$ cat config.mk
export PLATFORM = asap7
export DESIGN_NAME = alu_sequencer
export DESIGN_NICKNAME = d
export VERILOG_FILES = /design/src/rtl/alu_sequencer.sv
export SDC_FILE = /design/constraint.sdc
export NUM_CORES = 1
export LEC_CHECK = 0
export CORE_AREA = 1 1 20.5 20.7
export CORNER = BC
export CTS_CLUSTER_SIZE = 8
export DETAILED_ROUTE_END_ITERATION = 10
export DIE_AREA = 0 0 21.5 21.7
export DONT_BUFFER_PORTS = 1
export RECOVER_POWER = 50
export SLEW_MARGIN = 20
export SYNTH_ARGS = -nofsm -noshare
export SYNTH_HDL_FRONTEND = slang
export SYNTH_SLANG_ARGS = --single-unit
export TNS_END_PERCENT = 100
$ cat constraint.sdc
# times in ps, capacitances in fF
create_clock -name clk -period 270 [get_ports clk]
set_clock_uncertainty 20 [all_clocks]
set_input_delay 13.5 -clock clk [delete_from_list [all_inputs] [get_ports clk]]
set_output_delay 13.5 -clock clk [all_outputs]
set_load 2 [all_outputs]
$ cat src/rtl/alu_sequencer.sv
// Program sequencer for the accumulator ALU: replays a stored {opcode, operand}
// program one word per clock, then captures the final accumulator and flags.
module alu_sequencer #(
  parameter int WIDTH  = 8,
  parameter int DEPTH  = 16,
  parameter int ADDR_W = 4
) (
  input  logic              clk,
  input  logic              rst_n,
  input  logic              prog_we,
  input  logic [ADDR_W-1:0] prog_addr,
  input  logic [WIDTH+2:0]  prog_data,
  input  logic              start,
  input  logic [ADDR_W:0]   length,
  input  logic              abort,
  output logic [WIDTH-1:0]  alu_in,
  output logic [2:0]        alu_control,
  input  logic [WIDTH-1:0]  alu_accumulator,
  input  logic [3:0]        alu_flags,
  output logic              busy,
  output logic              done,
  output logic [WIDTH-1:0]  result,
  output logic [3:0]        result_flags,
  output logic [ADDR_W:0]   step_count
);

  localparam logic [ADDR_W:0] DEPTH_L = (ADDR_W+1)'(DEPTH);
  localparam logic [ADDR_W:0] ONE     = (ADDR_W+1)'(1);

  typedef enum logic [1:0] {IDLE, RUN, DRAIN, DONE} state_t;

  state_t              state, state_nxt;
  logic [WIDTH+2:0]    mem [DEPTH];
  logic [ADDR_W:0]     pc;
  logic [ADDR_W:0]     run_len;
  logic [ADDR_W:0]     start_len;
  logic                issue;
  logic [ADDR_W-1:0]   issue_addr;
  logic                capture;
  logic                prog_wr;
  logic                launch;

  function automatic logic [ADDR_W:0] clamp_len(input logic [ADDR_W:0] l);
    return (l > DEPTH_L) ? DEPTH_L : l;
  endfunction

  assign start_len = clamp_len(length);
  assign launch    = (state == IDLE) && start;

  always_ff @(posedge clk or negedge rst_n) begin
    if (!rst_n) state <= IDLE;
    else        state <= state_nxt;
  end

  always_comb begin
    state_nxt = state;
    case (state)
      IDLE:    if (start) state_nxt = (start_len != '0) ? RUN : DRAIN;
      RUN: begin
        if (abort)               state_nxt = IDLE;
        else if (pc == run_len)  state_nxt = DRAIN;
      end
      DRAIN:   state_nxt = abort ? IDLE : DONE;
      DONE:    state_nxt = IDLE;
      default: state_nxt = IDLE;
    endcase
  end

  // pc always points at the next word to issue; in IDLE a launch issues word 0
  always_comb begin
    busy       = 1'b0;
    done       = 1'b0;
    issue      = 1'b0;
    issue_addr = '0;
    capture    = 1'b0;
    prog_wr    = 1'b0;
    case (state)
      IDLE: begin
        prog_wr = prog_we;
        issue   = start && (start_len != '0);
      end
      RUN: begin
        busy = 1'b1;
        if (!abort && (pc != run_len)) begin
          issue      = 1'b1;
          issue_addr = pc[ADDR_W-1:0];
        end
      end
      DRAIN: begin
        busy    = 1'b1;
        capture = !abort;
      end
      DONE:    done = 1'b1;
      default: ;
    endcase
  end

  // Issue stage: registered word presented to the ALU, HOLD/0 when idle
  always_ff @(posedge clk or negedge rst_n) begin
    if (!rst_n) begin
      alu_control  <= '0;
      alu_in       <= '0;
      pc           <= '0;
      step_count   <= '0;
      run_len      <= '0;
      result       <= '0;
      result_flags <= '0;
    end else begin
      {alu_control, alu_in} <= issue ? mem[issue_addr] : '0;
      if (launch) begin
        run_len    <= start_len;
        pc         <= (start_len != '0) ? ONE : '0;
        step_count <= (start_len != '0) ? ONE : '0;
      end else if (issue) begin
        pc         <= pc + ONE;
        step_count <= step_count + ONE;
      end
      if (capture) begin
        result       <= alu_accumulator;
        result_flags <= alu_flags;
      end
    end
  end

  // Program store is not reset; mem[0] read by a launch sees the pre-write value
  always_ff @(posedge clk) begin
    if (prog_wr) mem[prog_addr] <= prog_data;
  end

endmodule

$ cat asap7_excerpts/config.mk
# Excerpt of asap7/config.mk
# A value set with ?= is a default, which the design's own settings replace.
export DONT_USE_CELLS          = *x1p*_ASAP7* *xp*_ASAP7*
export DONT_USE_CELLS          += SDF* ICG*
export PLACE_DENSITY ?= 0.60
export MIN_ROUTING_LAYER       ?= M2
export MIN_CLK_ROUTING_LAYER   ?= M4
export MAX_ROUTING_LAYER       ?= M7
$ cat asap7_excerpts/tech.lef
# Excerpt of asap7/lef/asap7_tech_1x_201209.lef
LAYER M2
  TYPE ROUTING ;
  DIRECTION HORIZONTAL ;
  WIDTH 0.018 ;
  PITCH 0.045 0.036 ;
END M2
LAYER M3
  TYPE ROUTING ;
  DIRECTION VERTICAL ;
  PITCH 0.036 ;
  WIDTH 0.018 ;
END M3
LAYER M4
  TYPE ROUTING ;
  DIRECTION HORIZONTAL ;
  PITCH 0.048 ;
  WIDTH 0.024 ;
END M4
LAYER M5
  TYPE ROUTING ;
  DIRECTION VERTICAL ;
  PITCH 0.048 ;
  WIDTH 0.024 ;
END M5
LAYER M6
  TYPE ROUTING ;
  DIRECTION HORIZONTAL ;
  PITCH 0.064 ;
  WIDTH 0.032 ;
END M6
LAYER M7
  TYPE ROUTING ;
  DIRECTION VERTICAL ;
  PITCH 0.064 ;
  WIDTH 0.032 ;
  TYPE ROUTING ;
  DIRECTION VERTICAL ;
END M7
# Excerpt of asap7/lef/asap7sc7p5t_28_R_1x_220121a.lef
SITE asap7sc7p5t
  CLASS CORE ;
  SIZE 0.054 BY 0.270 ;
END asap7sc7p5t
$ cat asap7_excerpts/setRC.tcl
# Excerpt of asap7/setRC.tcl
# kohm/um and fF/um, for estimates until the routed wires are extracted.
set_layer_rc -layer M2 -resistance 4.62311E-02 -capacitance 1.84542E-01
set_layer_rc -layer M3 -resistance 3.63251E-02 -capacitance 1.53955E-01
set_layer_rc -layer M4 -resistance 2.03083E-02 -capacitance 1.89434E-01
set_layer_rc -layer M5 -resistance 1.93005E-02 -capacitance 1.71593E-01
set_layer_rc -layer M6 -resistance 1.18619E-02 -capacitance 1.76146E-01
set_layer_rc -layer M7 -resistance 1.25311E-02 -capacitance 1.47030E-01
set_wire_rc -signal -resistance 3.23151E-02 -capacitance 1.73323E-01
set_wire_rc -clock -resistance 5.13971E-02 -capacitance 1.44549E-01
$ cat asap7_excerpts/cells.lib
/* An excerpt, not the whole library; the values are those that the flow read. It holds, for a
   selection of cell families, the type with the most instances after synthesis of run 1. It also
   covers part of the worst setup path after layout of run 1. Delay tables are given for some arcs
   of that path, cut to the rows and columns near its slews and loads. Where several tables fit an
   arc's edges, the slowest sets its delay; tables that set no delay on this path are left out.
   Units and nominal conditions, the same in each file, are given once. Other cells, attributes and
   tables are omitted. */
/* asap7/lib/NLDM/asap7sc7p5t_AO_RVT_FF_nldm_211120.lib.gz */
library (asap7sc7p5t_AO_RVT_FF_nldm_211120) {
  delay_model : table_lookup;
  capacitive_load_unit (1,ff);
  leakage_power_unit : "1pW";
  time_unit : "1ps";
  voltage_unit : "1V";
  nom_temperature : 0;
  nom_voltage : 0.77;
  operating_conditions (PVT_0P77V_0C) {
    process : 1;
    temperature : 0;
    voltage : 0.77;
  }
  lu_table_template (delay_template_7x7_x1) {
    variable_1 : input_net_transition;
    variable_2 : total_output_net_capacitance;
  }
  cell (AO21x1_ASAP7_75t_R) {
    area : 0.08748;
    leakage_power () {
      value : 82.0151;
    }
    pin (Y) {
      direction : output;
      function : "(A1 * A2) + (B)";
    }
    pin (A1) {
      direction : input;
      capacitance : 0.620008;
      rise_capacitance : 0.620008;
      fall_capacitance : 0.611597;
    }
    pin (A2) {
      direction : input;
      capacitance : 0.634173;
      rise_capacitance : 0.634173;
      fall_capacitance : 0.634001;
    }
    pin (B) {
      direction : input;
      capacitance : 0.634463;
      rise_capacitance : 0.626818;
      fall_capacitance : 0.634463;
    }
  }
  cell (AOI22x1_ASAP7_75t_R) {
    area : 0.1458;
    pin (Y) {
      direction : output;
      function : "(!A1 * !B1) + (!A1 * !B2) + (!A2 * !B1) + (!A2 * !B2)";
      timing () {
        related_pin : "A2";
        timing_sense : negative_unate;
        timing_type : combinational;
        when : "(A1 * !B1 * B2)";
        cell_rise (delay_template_7x7_x1) {
          index_1 ("10, 20, 40");
          index_2 ("1.44, 2.88");
          values ( \
            "11.6912, 15.4806", \
            "14.6556, 18.6225", \
            "18.8215, 23.9511" \
          );
        }
      }
    }
    pin (A1) {
      direction : input;
      capacitance : 1.19891;
      rise_capacitance : 1.19891;
      fall_capacitance : 1.18192;
    }
    pin (A2) {
      direction : input;
      capacitance : 1.33496;
      rise_capacitance : 1.33496;
      fall_capacitance : 1.33453;
    }
    pin (B1) {
      direction : input;
      capacitance : 1.10319;
      rise_capacitance : 1.10246;
      fall_capacitance : 1.10319;
    }
    pin (B2) {
      direction : input;
      capacitance : 1.24856;
      rise_capacitance : 1.23395;
      fall_capacitance : 1.24856;
    }
  }
}
/* asap7/lib/NLDM/asap7sc7p5t_INVBUF_RVT_FF_nldm_220122.lib.gz */
library (asap7sc7p5t_INVBUF_RVT_FF_nldm_211120) {
  lu_table_template (delay_template_7x7_x1) {
    variable_1 : input_net_transition;
    variable_2 : total_output_net_capacitance;
  }
  cell (BUFx6f_ASAP7_75t_R) {
    area : 0.1458;
    pin (Y) {
      direction : output;
      function : "A";
      timing () {
        related_pin : "A";
        timing_sense : positive_unate;
        timing_type : combinational;
        cell_fall (delay_template_7x7_x1) {
          index_1 ("20, 40, 80");
          index_2 ("5.76, 11.52, 23.04, 46.08");
          values ( \
            "18.0847, 20.795, 25.6444, 34.9128", \
            "22.59, 25.426, 30.38, 39.6808", \
            "28.9333, 31.9833, 37.1106, 46.4456" \
          );
        }
      }
    }
    pin (A) {
      direction : input;
      capacitance : 1.33316;
      rise_capacitance : 1.33316;
      fall_capacitance : 1.32962;
    }
  }
}
/* asap7/lib/NLDM/asap7sc7p5t_OA_RVT_FF_nldm_211120.lib.gz */
library (asap7sc7p5t_OA_RVT_FF_nldm_211120) {
  lu_table_template (delay_template_7x7_x1) {
    variable_1 : input_net_transition;
    variable_2 : total_output_net_capacitance;
  }
  cell (OA21x2_ASAP7_75t_R) {
    area : 0.10206;
    pin (Y) {
      direction : output;
      function : "(A1 * B) + (A2 * B)";
      timing () {
        related_pin : "A2";
        timing_sense : positive_unate;
        timing_type : combinational;
        cell_fall (delay_template_7x7_x1) {
          index_1 ("10, 20, 40, 80");
          index_2 ("5.76, 11.52");
          values ( \
            "24.8418, 32.0861", \
            "27.8441, 35.063", \
            "32.736, 40.0696", \
            "39.6951, 47.078" \
          );
        }
      }
    }
    pin (A1) {
      direction : input;
      capacitance : 0.618357;
      rise_capacitance : 0.61012;
      fall_capacitance : 0.618357;
    }
    pin (A2) {
      direction : input;
      capacitance : 0.64849;
      rise_capacitance : 0.64849;
      fall_capacitance : 0.648421;
    }
    pin (B) {
      direction : input;
      capacitance : 0.636321;
      rise_capacitance : 0.636321;
      fall_capacitance : 0.629252;
    }
  }
}
/* asap7/lib/NLDM/asap7sc7p5t_SIMPLE_RVT_FF_nldm_211120.lib.gz */
library (asap7sc7p5t_SIMPLE_RVT_FF_nldm_250407) {
  lu_table_template (delay_template_7x7) {
    variable_1 : input_net_transition;
    variable_2 : total_output_net_capacitance;
  }
  cell (NAND2x1_ASAP7_75t_R) {
    area : 0.08748;
    cell_leakage_power : 73.0228;
    leakage_power () {
      value : 73.0228;
    }
    pin (Y) {
      direction : output;
      function : "(!A) + (!B)";
    }
    pin (A) {
      direction : input;
      capacitance : 1.07898;
      rise_capacitance : 1.07898;
      fall_capacitance : 1.04531;
    }
    pin (B) {
      direction : input;
      capacitance : 1.08055;
      rise_capacitance : 1.07894;
      fall_capacitance : 1.08055;
    }
  }
  cell (XOR2x2_ASAP7_75t_R) {
    area : 0.16038;
    pin (Y) {
      direction : output;
      function : "(A * !B) + (!A * B)";
      timing () {
        related_pin : "A";
        timing_sense : positive_unate;
        timing_type : combinational;
        when : "!B";
        cell_fall (delay_template_7x7) {
          index_1 ("20, 40, 80");
          index_2 ("1.44, 2.88");
          values ( \
            "23.4707, 26.0325", \
            "28.8609, 31.5017", \
            "36.4853, 39.239" \
          );
        }
      }
    }
    pin (A) {
      direction : input;
      capacitance : 0.995826;
      rise_capacitance : 0.918719;
      fall_capacitance : 0.995826;
    }
    pin (B) {
      direction : input;
      capacitance : 1.08174;
      rise_capacitance : 1.08174;
      fall_capacitance : 1.0752;
    }
  }
}
/* asap7/lib/NLDM/asap7sc7p5t_SEQ_RVT_FF_nldm_220123.lib */
library (asap7sc7p5t_SEQ_RVT_FF_nldm_220123) {
  cell (DFFHQNx1_ASAP7_75t_R) {
    area : 0.2916;
    leakage_power () {
      value : 150.698;
    }
    pin (QN) {
      direction : output;
      function : "IQN";
    }
    pin (CLK) {
      direction : input;
      capacitance : 0.52201;
      rise_capacitance : 0.517449;
      fall_capacitance : 0.52201;
    }
    pin (D) {
      direction : input;
      capacitance : 0.62135;
      rise_capacitance : 0.62135;
      fall_capacitance : 0.619256;
    }
    ff (IQN,IQNN) {
      clocked_on : "CLK";
      next_state : "!D";
    }
  }
}
Word level (Yosys, flattened, before mapping)
Memory sizes are Yosys's and may differ from the RTL's.
Cells that the tools add are included.
{ "word_totals": {"reg_bits": 40, "ram_bits": 176, "input_bits": 37, "output_inout_bits": 30, "elab_cells": 51, "memories": 1} }
{ "memory_table": {"columns": ["memory", "words", "width", "read_ports", "rd_clocked_by_memory_dff", "wr", "line_no", "rtl"], "rows": [
  ["mem", 16, 11, 1, 0, 1, "33", "logic [WIDTH+2:0] mem [DEPTH];"]
]} }
{ "classes": {"addsub": 2, "order_cmp": 1, "n_eq_ne": 7, "n_mux": 23, "n_reduce_logical": 9} }
{ "op_table": {"columns": ["cell", "n"], "rows": [
  ["$mux W5", 5],
  ["$mux W11", 1],
  ["$add A5 B1 Y5 const B", 2],
  ["$mux W2", 5],
  ["$mux W1", 8],
  ["$mux W4", 2],
  ["$pmux W2 S4", 1],
  ["$eq A5 B5 Y1", 1],
  ["$gt A5 B5 Y1 const B", 1],
  ["$ne A5 B5 Y1", 1],
  ["$reduce_bool A5 Y1", 1],
  ["$eq A2 B2 Y1 const B", 2],
  ["$logic_and A1 B1 Y1", 3],
  ["$ne A3 B3 Y1 const B", 1],
  ["$eq A2 B1 Y1 const B", 1],
  ["$logic_not A2 Y1", 1],
  ["$ne A2 B2 Y1 const B", 1],
  ["$pmux W1 S2", 1],
  ["$reduce_and A2 Y1", 1],
  ["$reduce_bool A2 Y1", 1],
  ["$reduce_or A2 Y1", 1],
  ["$logic_not A1 Y1", 1]
]} }

Logic depth before layout (Yosys ltp)
Gate-level depths: netlist of run 1.
{ "logic_depth": {"ltp_word": 7, "ltp_mapped": 9} }

Worst setup path before layout of run 1
Ideal clock, no wire load.
{ "synth_path": {"path_type": "flip-flop to flip-flop", "startpoint": "reg pc[2]", "endpoint": "reg alu_control[0]", "t_arrival_ps": 213.2, "required_ps": 235.2, "setup_slack_ps": 22.0, "path_stages_with_launch": 10, "n_path_buf": 3, "synth_period_minus_slack_ps": 248.0, "cell_sequence": "DFFASRHQNx1 -> BUFx6f -> XOR2x1 -> OR3x2 -> BUFx6f -> OAI21x1 -> NOR2x1 -> AOI21x1 -> BUFx6f -> AO32x2"} }
{ "synth_via": {"elab_chain_len": 6, "word_cells_on_any_way": 8} }
{ "synth_lines": {"columns": ["item", "line_no", "rtl"], "rows": [
  ["from (decl)", "34", "logic [ADDR_W:0] pc;"],
  ["from (signal assigned)", "112", "pc <= (start_len != '0) ? ONE : '0;"],
  ["from (signal assigned)", "115", "pc <= pc + ONE;"],
  ["$ne A5 B5 Y1", "84", "if (!abort && (pc != run_len)) begin"],
  ["$logic_and A1 B1 Y1", "84", null],
  ["$mux W4", "84", null],
  ["$mux W4", "77", "case (state)"],
  ["$mem_v2 Z16 W11", null, null],
  ["$mux W11 *", "109", "{alu_control, alu_in} <= issue ? mem[issue_addr] : '0;"],
  ["to (signal assigned)", "109", null],
  ["to (decl)", "17", "output logic [2:0] alu_control,"]
]} }
Every way passes the cells marked *; elsewhere a longest branch is shown, timed or not.
A chain may end at the register's enable or synchronous reset.

Worst setup path after layout of run 1
{ "layout_path": {"startpoint": "reg pc[0]", "endpoint": "reg alu_in[7]"} }
{ "layout_via": {"elab_chain_len": 6, "word_cells_on_any_way": 8} }
{ "layout_lines": {"columns": ["item", "line_no", "rtl"], "rows": [
  ["$ne A5 B5 Y1", "84", null],
  ["$logic_and A1 B1 Y1", "84", null],
  ["$mux W4", "84", null],
  ["$mux W4", "77", null],
  ["$mem_v2 Z16 W11", null, null],
  ["$mux W11 *", "109", null],
  ["to (signal assigned)", "109", null],
  ["to (decl)", "16", "output logic [WIDTH-1:0] alu_in,"]
]} }
Marked as above.

Use of the excerpt's cells after synthesis of run 1
{ "synth_cell_usage": {"columns": ["lib_cell", "n", "total_area_um2"], "rows": [
  ["DFFHQNx1", 176, 51.322],
  ["AO21x1", 149, 13.035],
  ["NAND2x1", 124, 10.848],
  ["OA21x2", 123, 12.553],
  ["AOI22x1", 11, 1.604],
  ["BUFx6f", 7, 1.021],
  ["XOR2x2", 4, 0.642],
  ["other types (26)", 509, 58.014],
  ["total", 1103, 149.037]
]} }

Cell delays on the worst setup path of the routed design of run 1
Extracted parasitics: loads include the wires, and delays are computed at the effective capacitance, not at the whole load.
{ "layout_path_start": {"path_type": "flip-flop to flip-flop", "launch_clock_arrival_ps": 75.3} }
{ "layout_arcs": {"columns": ["lib_cell", "arc", "edges", "input_wire_delay_ps", "in_slew_ps", "fanout", "load_fF", "cell_delay_ps"], "rows": [
  ["DFFASRHQNx1", "CLK to QN", "rise to fall", 0.0, 11.1, 4, 3.27, 49.8],
  ["XOR2x2", "A to Y", "fall to fall", 0.2, 29.4, 1, 0.80, 24.8],
  ["OR3x2", "A to Y", "fall to fall", 0.1, 7.2, 6, 6.00, 30.5],
  ["OA21x2", "A2 to Y", "fall to fall", 1.5, 23.4, 8, 7.34, 30.3],
  ["BUFx6f", "A to Y", "fall to fall", 0.8, 24.4, 16, 12.76, 21.4],
  ["AO221x1", "A2 to Y", "fall to fall", 2.0, 16.9, 1, 1.62, 26.4],
  ["AOI22x1", "A2 to Y", "fall to rise", 0.2, 13.6, 1, 2.66, 15.8],
  ["AO32x2", "B1 to Y", "rise to rise", 0.9, 23.5, 1, 0.65, 24.5]
]} }
{ "layout_capture": {"t_arrival_ps": 304.5, "required_ps": 309.9, "setup_slack_ps": 5.3} }

==> results of run 1 <==
==> cells in the mapped netlist <==
cell and n:
AO21x1 149, AND3x1 11, XOR2x2 4, AND4x1 3
OA21x2 123, AO32x2 10, AOI21x1 1, DFFASRHQNx1 40
OR3x2 1, AND3x2 1, BUFx6f 7, OA211x2 56
XOR2x1 1, INVx1 57, BUFx2 88, AOI22x1 11
AO32x1 1, BUFx3 4, BUFx4 1, NAND2x1 124
AND2x2 45, OAI21x1 18, NOR2x1 93, AOI211x1 11
OR4x1 2, OR2x2 11, XNOR2x2 6, AO221x1 22
DFFHQNx1 176, TIEHIx1 1, OR5x1 2, AO22x1 1
OR3x1 22
==> cell families (layout without fill, tap and decap cells) <==
logic type	count (synthesis)	in the layout	synth area share, %
buffers and inverters	157	410	6.97
DFF	216	216	44.6
other	1	40	0.0293
AOI/OAI and AO/OA	403	403	28.6
xor gates and xnor gates	11	11	1.19
and+or+nand+nor	315	315	18.6
==> per-stage QoR <==
stage	utilization (%)	hold WS, ps	cells	cell area, µm²
final	46.9	1.87	1539	177
after global routing	46.9	0.0108	1539	177
after CTS	46.7	-11.8	1525	176
after detailed placement	40.1	-22.6	1227	152
after global placement	40.1	-22.6	1227	152
after floorplan	-	-23.4	1142	151
==> worst min-delay path: stages <==
cell and delay, ps:
BUFx2 10, BUFx2 15, OR3x1 17, OR3x1 15, BUFx6f 16, NAND2x1 7, OA21x2 11
==> how the worst max path moves through the flow <==
stage | slack, ps | depth (start not counted) | end
2_1_floorplan | 22 | 9 | alu_control[0]$_DFF_PN0_
3_3_place_gp | 4 | 7 | alu_in[7]$_DFF_PN0_
3_5_place_dp | 3 | 7 | alu_in[5]$_DFF_PN0_
4_1_cts | -0.4 | 7 | alu_in[7]$_DFF_PN0_
5_1_grt | 1 | 7 | alu_in[7]$_DFF_PN0_
6_report | 5 | 7 | alu_in[7]$_DFF_PN0_
==> state kept, by name, indices dropped and copies added (netlist names) <==
register	count
mem	176
alu_in	8
result	8
pc	5
run_len	5
step_count	5
result_flags	4
alu_control	3
state	2
==> timing repair <==
item / 4_1_cts / 5_1_grt
endpoints found under the hold margin: 256 / 8
setup endpoints to repair: 4 / 19
cloned: 0 / 1
setup buffers: 0 / 5
hold buffers: 256 / 9
gates resized for setup: 1 / 2
pin swaps: 0 / 0
==> power by group through the flow <==
stage | Combinational [W] | Clock, W | Sequential [W]
after floorplan | 0.00248 | 0 | 0.00274
after CTS | 0.00300 | 0.000984 | 0.00276
after global placement | 0.00265 | 0 | 0.00279
final | 0.00305 | 0.000975 | 0.00276
after global routing | 0.00318 | 0.00102 | 0.00280
after detailed placement | 0.00266 | 0 | 0.00279
==> layer usage <==
layer,up-vias,routed length [µm],share of wire [%]
M1,4280,-,-
M2,6314,1440,39
M3,705,1800,48
M4,90,387,10
M5,2,89,2.4
M6,2,0,0
M7,-,10,0.27
==> cell type report <==
class	count	area, µm²	area share, %
Inverter	57	2.49	1.41
Tie cell	40	1.75	0.988
Sequential cell	216	66.5	37.5
Multi-Input combinational cell	729	72.2	40.7
Timing Repair Buffer	311	24.0	13.6
Tap cell	144	4.20	2.37
Clock buffer	42	6.01	3.39
==> summary.txt, run 1 <==
Final ANT Viol Nets - 0
die area - 467 µm²
Final nets - 1422
most frequent cells in the layout - BUFx2 (286), DFFHQNx1 (176), AO21x1 (149), NAND2x1 (124), OA21x2 (123)
register area share after synthesis - 44.6%
top-level I/O count - 67
number of distinct library cells after synthesis - 33
drt first pass iters - 4
Core ar. - 378 µm²
share of cells above drive strength 1 - 43.7%
later-pin clock latency in the skew report - 76 ps
Slew Viols, Final - 0
total negative slack - 0 ps
DIE WIDTH - 21.5 µm
critical-path maximum fanout - 16
#FFs+latches synth - 216
Initial Util - 39.4%
Worst Hold Class - in -> reg
Seq pwr share - 40.7%
GR Overflow Total - 0
PwrDens - 38300 nW/µm²
Setup WS pre-CTS - 2.83 ps
Sw Ratio - 32.9%
Hold Crit Start - prog_addr[2]
post-synth top area share - 34.4%
Top Family by Delay on Critical Path - compound AO/OA/AOI/OAI gates
drt wl/cell - 2.42 µm
clock-pin slew on the worst setup and hold paths - 11 ps
worst-case clock buffer depth - 3
DR vias - 11393
routed vias/inst - 7.40
LEAKAGE - 106 nW
CP required - 310 ps
Crit Path Class - reg -> reg
combinational share of power - 45.0%
H-tree lvl count - 1
Final setup viols - 0
r2r setup slk - 5 ps
Worst setup EP type - flop
GR Util M3 - 18.7%
Tcrit/Tclk final - 98.0%
DRC - 0
fillers - 1746
Max-Slew Margin vs Limit - 57.8%
post-detail-place hpwl - 2150 µm
hold depth - 7
internal cell power - 0.00456 W
Psw - 0.00224 W
status - complete, no violations
global routing usage on M2 - 22.4%
GR peak layer - M2
R2R Path Start - pc[0]$_DFFE_PN0P_
worst slew pin tran - 135 ps
Die Ht - 21.7 µm
GRT M4 Usage - 2.17%
worst path bufs/invs - 1
peak supply drop - 8.23 mV
Row Count - 72
1st-iter DRT viols - 304
CP max-delay cell - DFFASRHQNx1
Syn Inst Count - 1103
clock root cell - BUFx4
clock period minus worst slack - 265 ps
Critical Path AT - 305 ps
Routed WL - 3730 µm
area leader, netlist - DFFHQNx1
n_diodes - 0
Post-Syn Area - 149 µm²
Fin. Hold Viols - 0
Avg Cell Area, Syn - 0.135 µm²
Critical Path Start - pc[0]$_DFFE_PN0P_
worst r2r dst - alu_in[7]$_DFF_PN0_
CP Cell Sequence - XOR2x2, OR3x2, OA21x2, BUFx6f, AO221x1, AOI22x1, AO32x2
Clock Power Share - 14.4%
setup ws final - 5.33 ps
commonest non-fill, non-tap cell in the layout - BUFx2
CP Launch Type - flop
Yosys warnings - 1
PortBufs - 0
vias in the first global route - 10006
FF-to-FF path depth - 7
RSZ-0062 raised after global routing - false
GP Congestion - 0.603
largest net degree at the start of global routing - 49
first-pass GRT wire length - 5560 µm
Max Cap Violations - 0
Area contributors post-synth - DFFHQNx1 (34%), DFFASRHQNx1 (10%), AO21x1 (8.7%)
global router's overall resource usage - 9.30%
TritonCTS clock tree - built
Max Clk Rate - 3780 MHz
synth-to-layout area growth - 18.9%
Max stage delay on crit path - 50 ps
WHS Endpoint - mem[3][4]$_DFFE_PP_
Total Power - 0.00679 W
Num CTS Buffers - 30
CTS Sinks - 216
Power figures use the tool's default switching activity.
==> run 2: changes to the inputs <==
--- a/config.mk
+++ b/config.mk
@@ -7,10 +7,12 @@
 export LEC_CHECK = 0
 export CORE_AREA = 1 1 20.5 20.7
 export CORNER = BC
+export CTS_CLUSTER_DIAMETER = 25
 export CTS_CLUSTER_SIZE = 8
 export DETAILED_ROUTE_END_ITERATION = 10
 export DIE_AREA = 0 0 21.5 21.7
 export DONT_BUFFER_PORTS = 1
+export HOLD_SLACK_MARGIN = 8.0
 export RECOVER_POWER = 50
 export SLEW_MARGIN = 20
 export SYNTH_ARGS = -nofsm -noshare
==> summary.txt, run 2 (same netlist as run 1, synthesis figures left out) <==
1st-iter DRT viols - 282
die area - 467 µm²
Final nets - 1442
Psw - 0.00224 W
M2 WL - 1480 µm
clock-pin slew on the worst setup and hold paths - 11 ps
peak supply drop - 8.40 mV
DR vias - 11503
largest registers - mem (176), alu_in (8), result (8)
Reg area - 66.5 µm²
Reg with most FFs - mem
GP Congestion - 0.603
DIE WIDTH - 21.5 µm
CP Launch Type - flop
Core ar. - 378 µm²
largest net degree at the start of global routing - 49
Slew Viols, Final - 0
critical-path maximum fanout - 27
Max-Slew Margin vs Limit - 55.8%
max FFs per register - 176
vias in the first global route - 10005
M4 routed WL - 384 µm
PortBufs - 0
clock period minus worst slack - 266 ps
Max Cap Violations - 0
Total Power - 0.00678 W
Die Ht - 21.7 µm
global routing usage on M2 - 22.6%
n_diodes - 0
first-pass GRT wire length - 5580 µm
routed vias/inst - 7.38
clock root cell - BUFx4
later-pin clock latency in the skew report - 76 ps
Num CTS Buffers - 30
global router's overall resource usage - 9.33%
final non-filler cell total - 1559
Clock Power Share - 14.4%
GR Util M3 - 18.7%
combinational share of power - 44.8%
commonest non-fill, non-tap cell in the layout - BUFx2
Hold Crit Start - prog_addr[3]
Sw Ratio - 33.0%
Critical Path AT - 304 ps
R2R Path Start - run_len[4]$_DFFE_PN0P_
worst r2r dst - alu_in[2]$_DFF_PN0_
Seq pwr share - 40.7%
RSZ-0062 raised after global routing - false
CP Cell Sequence - XNOR2x2, NAND2x1, BUFx6f, BUFx6f, OA211x2, AO221x1, AOI22x1, AO32x2
Multi-input gate area - 72.2 µm²
Final setup viols - 0
H-tree lvl count - 1
drt wl/cell - 2.43 µm
internal cell power - 0.00455 W
Max stage delay on crit path - 48 ps
GR Overflow Total - 0
Worst Hold Class - in -> reg
Initial Util - 39.4%
PwrDens - 38000 nW/µm²
Worst setup EP type - flop
TritonCTS clock tree - built
cell mode on critical path - BUFx6f
r2r setup slk - 4 ps
status - complete, no violations
post-detail-place hpwl - 2150 µm
Routed WL - 3790 µm
GRT M4 Usage - 2.07%
fillers - 1733
Final ANT Viol Nets - 0
FF-to-FF path depth - 8
share of cells above drive strength 1 - 44.5%
most frequent cells in the layout - BUFx2 (305), DFFHQNx1 (176), AO21x1 (149), NAND2x1 (124), OA21x2 (123)
top-level I/O count - 67
Tcrit/Tclk final - 98.6%
Crit Path Class - reg -> reg
DR WL M3 - 1810 µm
LEAKAGE - 107 nW
worst slew pin tran - 141 ps
GR peak layer - M2
Max Clk Rate - 3760 MHz
DRC - 0
Post-DP Area - 152 µm²
drt first pass iters - 4
Fin. Hold Viols - 0
worst-case clock buffer depth - 3
CP required - 308 ps
WHS Endpoint - mem[14][2]$_DFFE_PP_
Final Util - 47.3%
synth-to-layout area growth - 19.8%
Row Count - 72
hold depth - 7
CTS Sinks - 216
CP max-delay cell - DFFASRHQNx1
Final Instance Area - 179 µm²
placed insts - 1227
run 2: changes by cell type in the layout (fill, tap and decap cells not counted), sizes merged:
cell,change
BUF,+20
run 2: per-layer routing:
layer,share of wire [%],vias up
M7,0.40,-
M6,0,6
M5,2.5,6
M3,48,693
M1,-,4320
M4,10,96
M2,39,6382
run 2: worst max-delay path: cells and delay by family (launching register included):
| family | cells | cell delay [ps] |
|---|---|---|
| compound gates | 4 | 83 |
| flops | 1 | 48 |
| buf+inv | 2 | 45 |
| xor+xnor | 1 | 24 |
| simple gates | 1 | 17 |
run 2: per-stage QoR:
step / TNS [ps] / worst slack (ps) / hold slack, ps
after floorplan: 0 / 22.0 / -23.4
after global placement: 0 / 4.48 / -22.6
after detailed placement: 0 / 2.83 / -22.6
after CTS: -0.367 / -0.367 / -12.5
after global routing: 0 / 0.212 / 10.2
final: 0 / 3.74 / 10.7
run 2: power groups by stage:
| stage | registers, W | clock network (W) | logic [W] |
|---|---|---|---|
| floorplan | 0.00274 | 0 | 0.00248 |
| global placement | 0.00279 | 0 | 0.00265 |
| detailed placement | 0.00279 | 0 | 0.00266 |
| CTS | 0.00276 | 0.000984 | 0.00299 |
| global route | 0.00280 | 0.00102 | 0.00317 |
| finish | 0.00276 | 0.000978 | 0.00304 |
run 2: how the worst max path moves through the flow:
stage                            from                       end  slack (ps)  depth (start not counted)
3_5_place_dp        pc[0]$_DFFE_PN0P_       alu_in[5]$_DFF_PN0_           3                          7
5_1_grt             pc[1]$_DFFE_PN0P_       alu_in[2]$_DFF_PN0_         0.2                          8
2_1_floorplan       pc[2]$_DFFE_PN0P_  alu_control[0]$_DFF_PN0_          22                          9
4_1_cts             pc[0]$_DFFE_PN0P_       alu_in[7]$_DFF_PN0_        -0.4                          7
3_3_place_gp        pc[0]$_DFFE_PN0P_       alu_in[7]$_DFF_PN0_           4                          7
6_report       run_len[4]$_DFFE_PN0P_       alu_in[2]$_DFF_PN0_           4                          8
run 2: area by class of cell:
class	count	area share [%]
clock buffers	42	3.36
inverters	57	1.40
multi-input cells	729	40.4
flip-flops and latches	216	37.2
well taps	144	2.35
tie cells	40	0.980
repair buffers	331	14.3
run 2: repair_timing:
| item | CTS | global route |
|---|---|---|
| setup buffers | 0 | 4 |
| resized for setup | 1 | 1 |
| hold buffers | 259 | 28 |
| setup endpoints to repair | 4 | 19 |
| endpoints found under the hold margin | 256 | 16 |
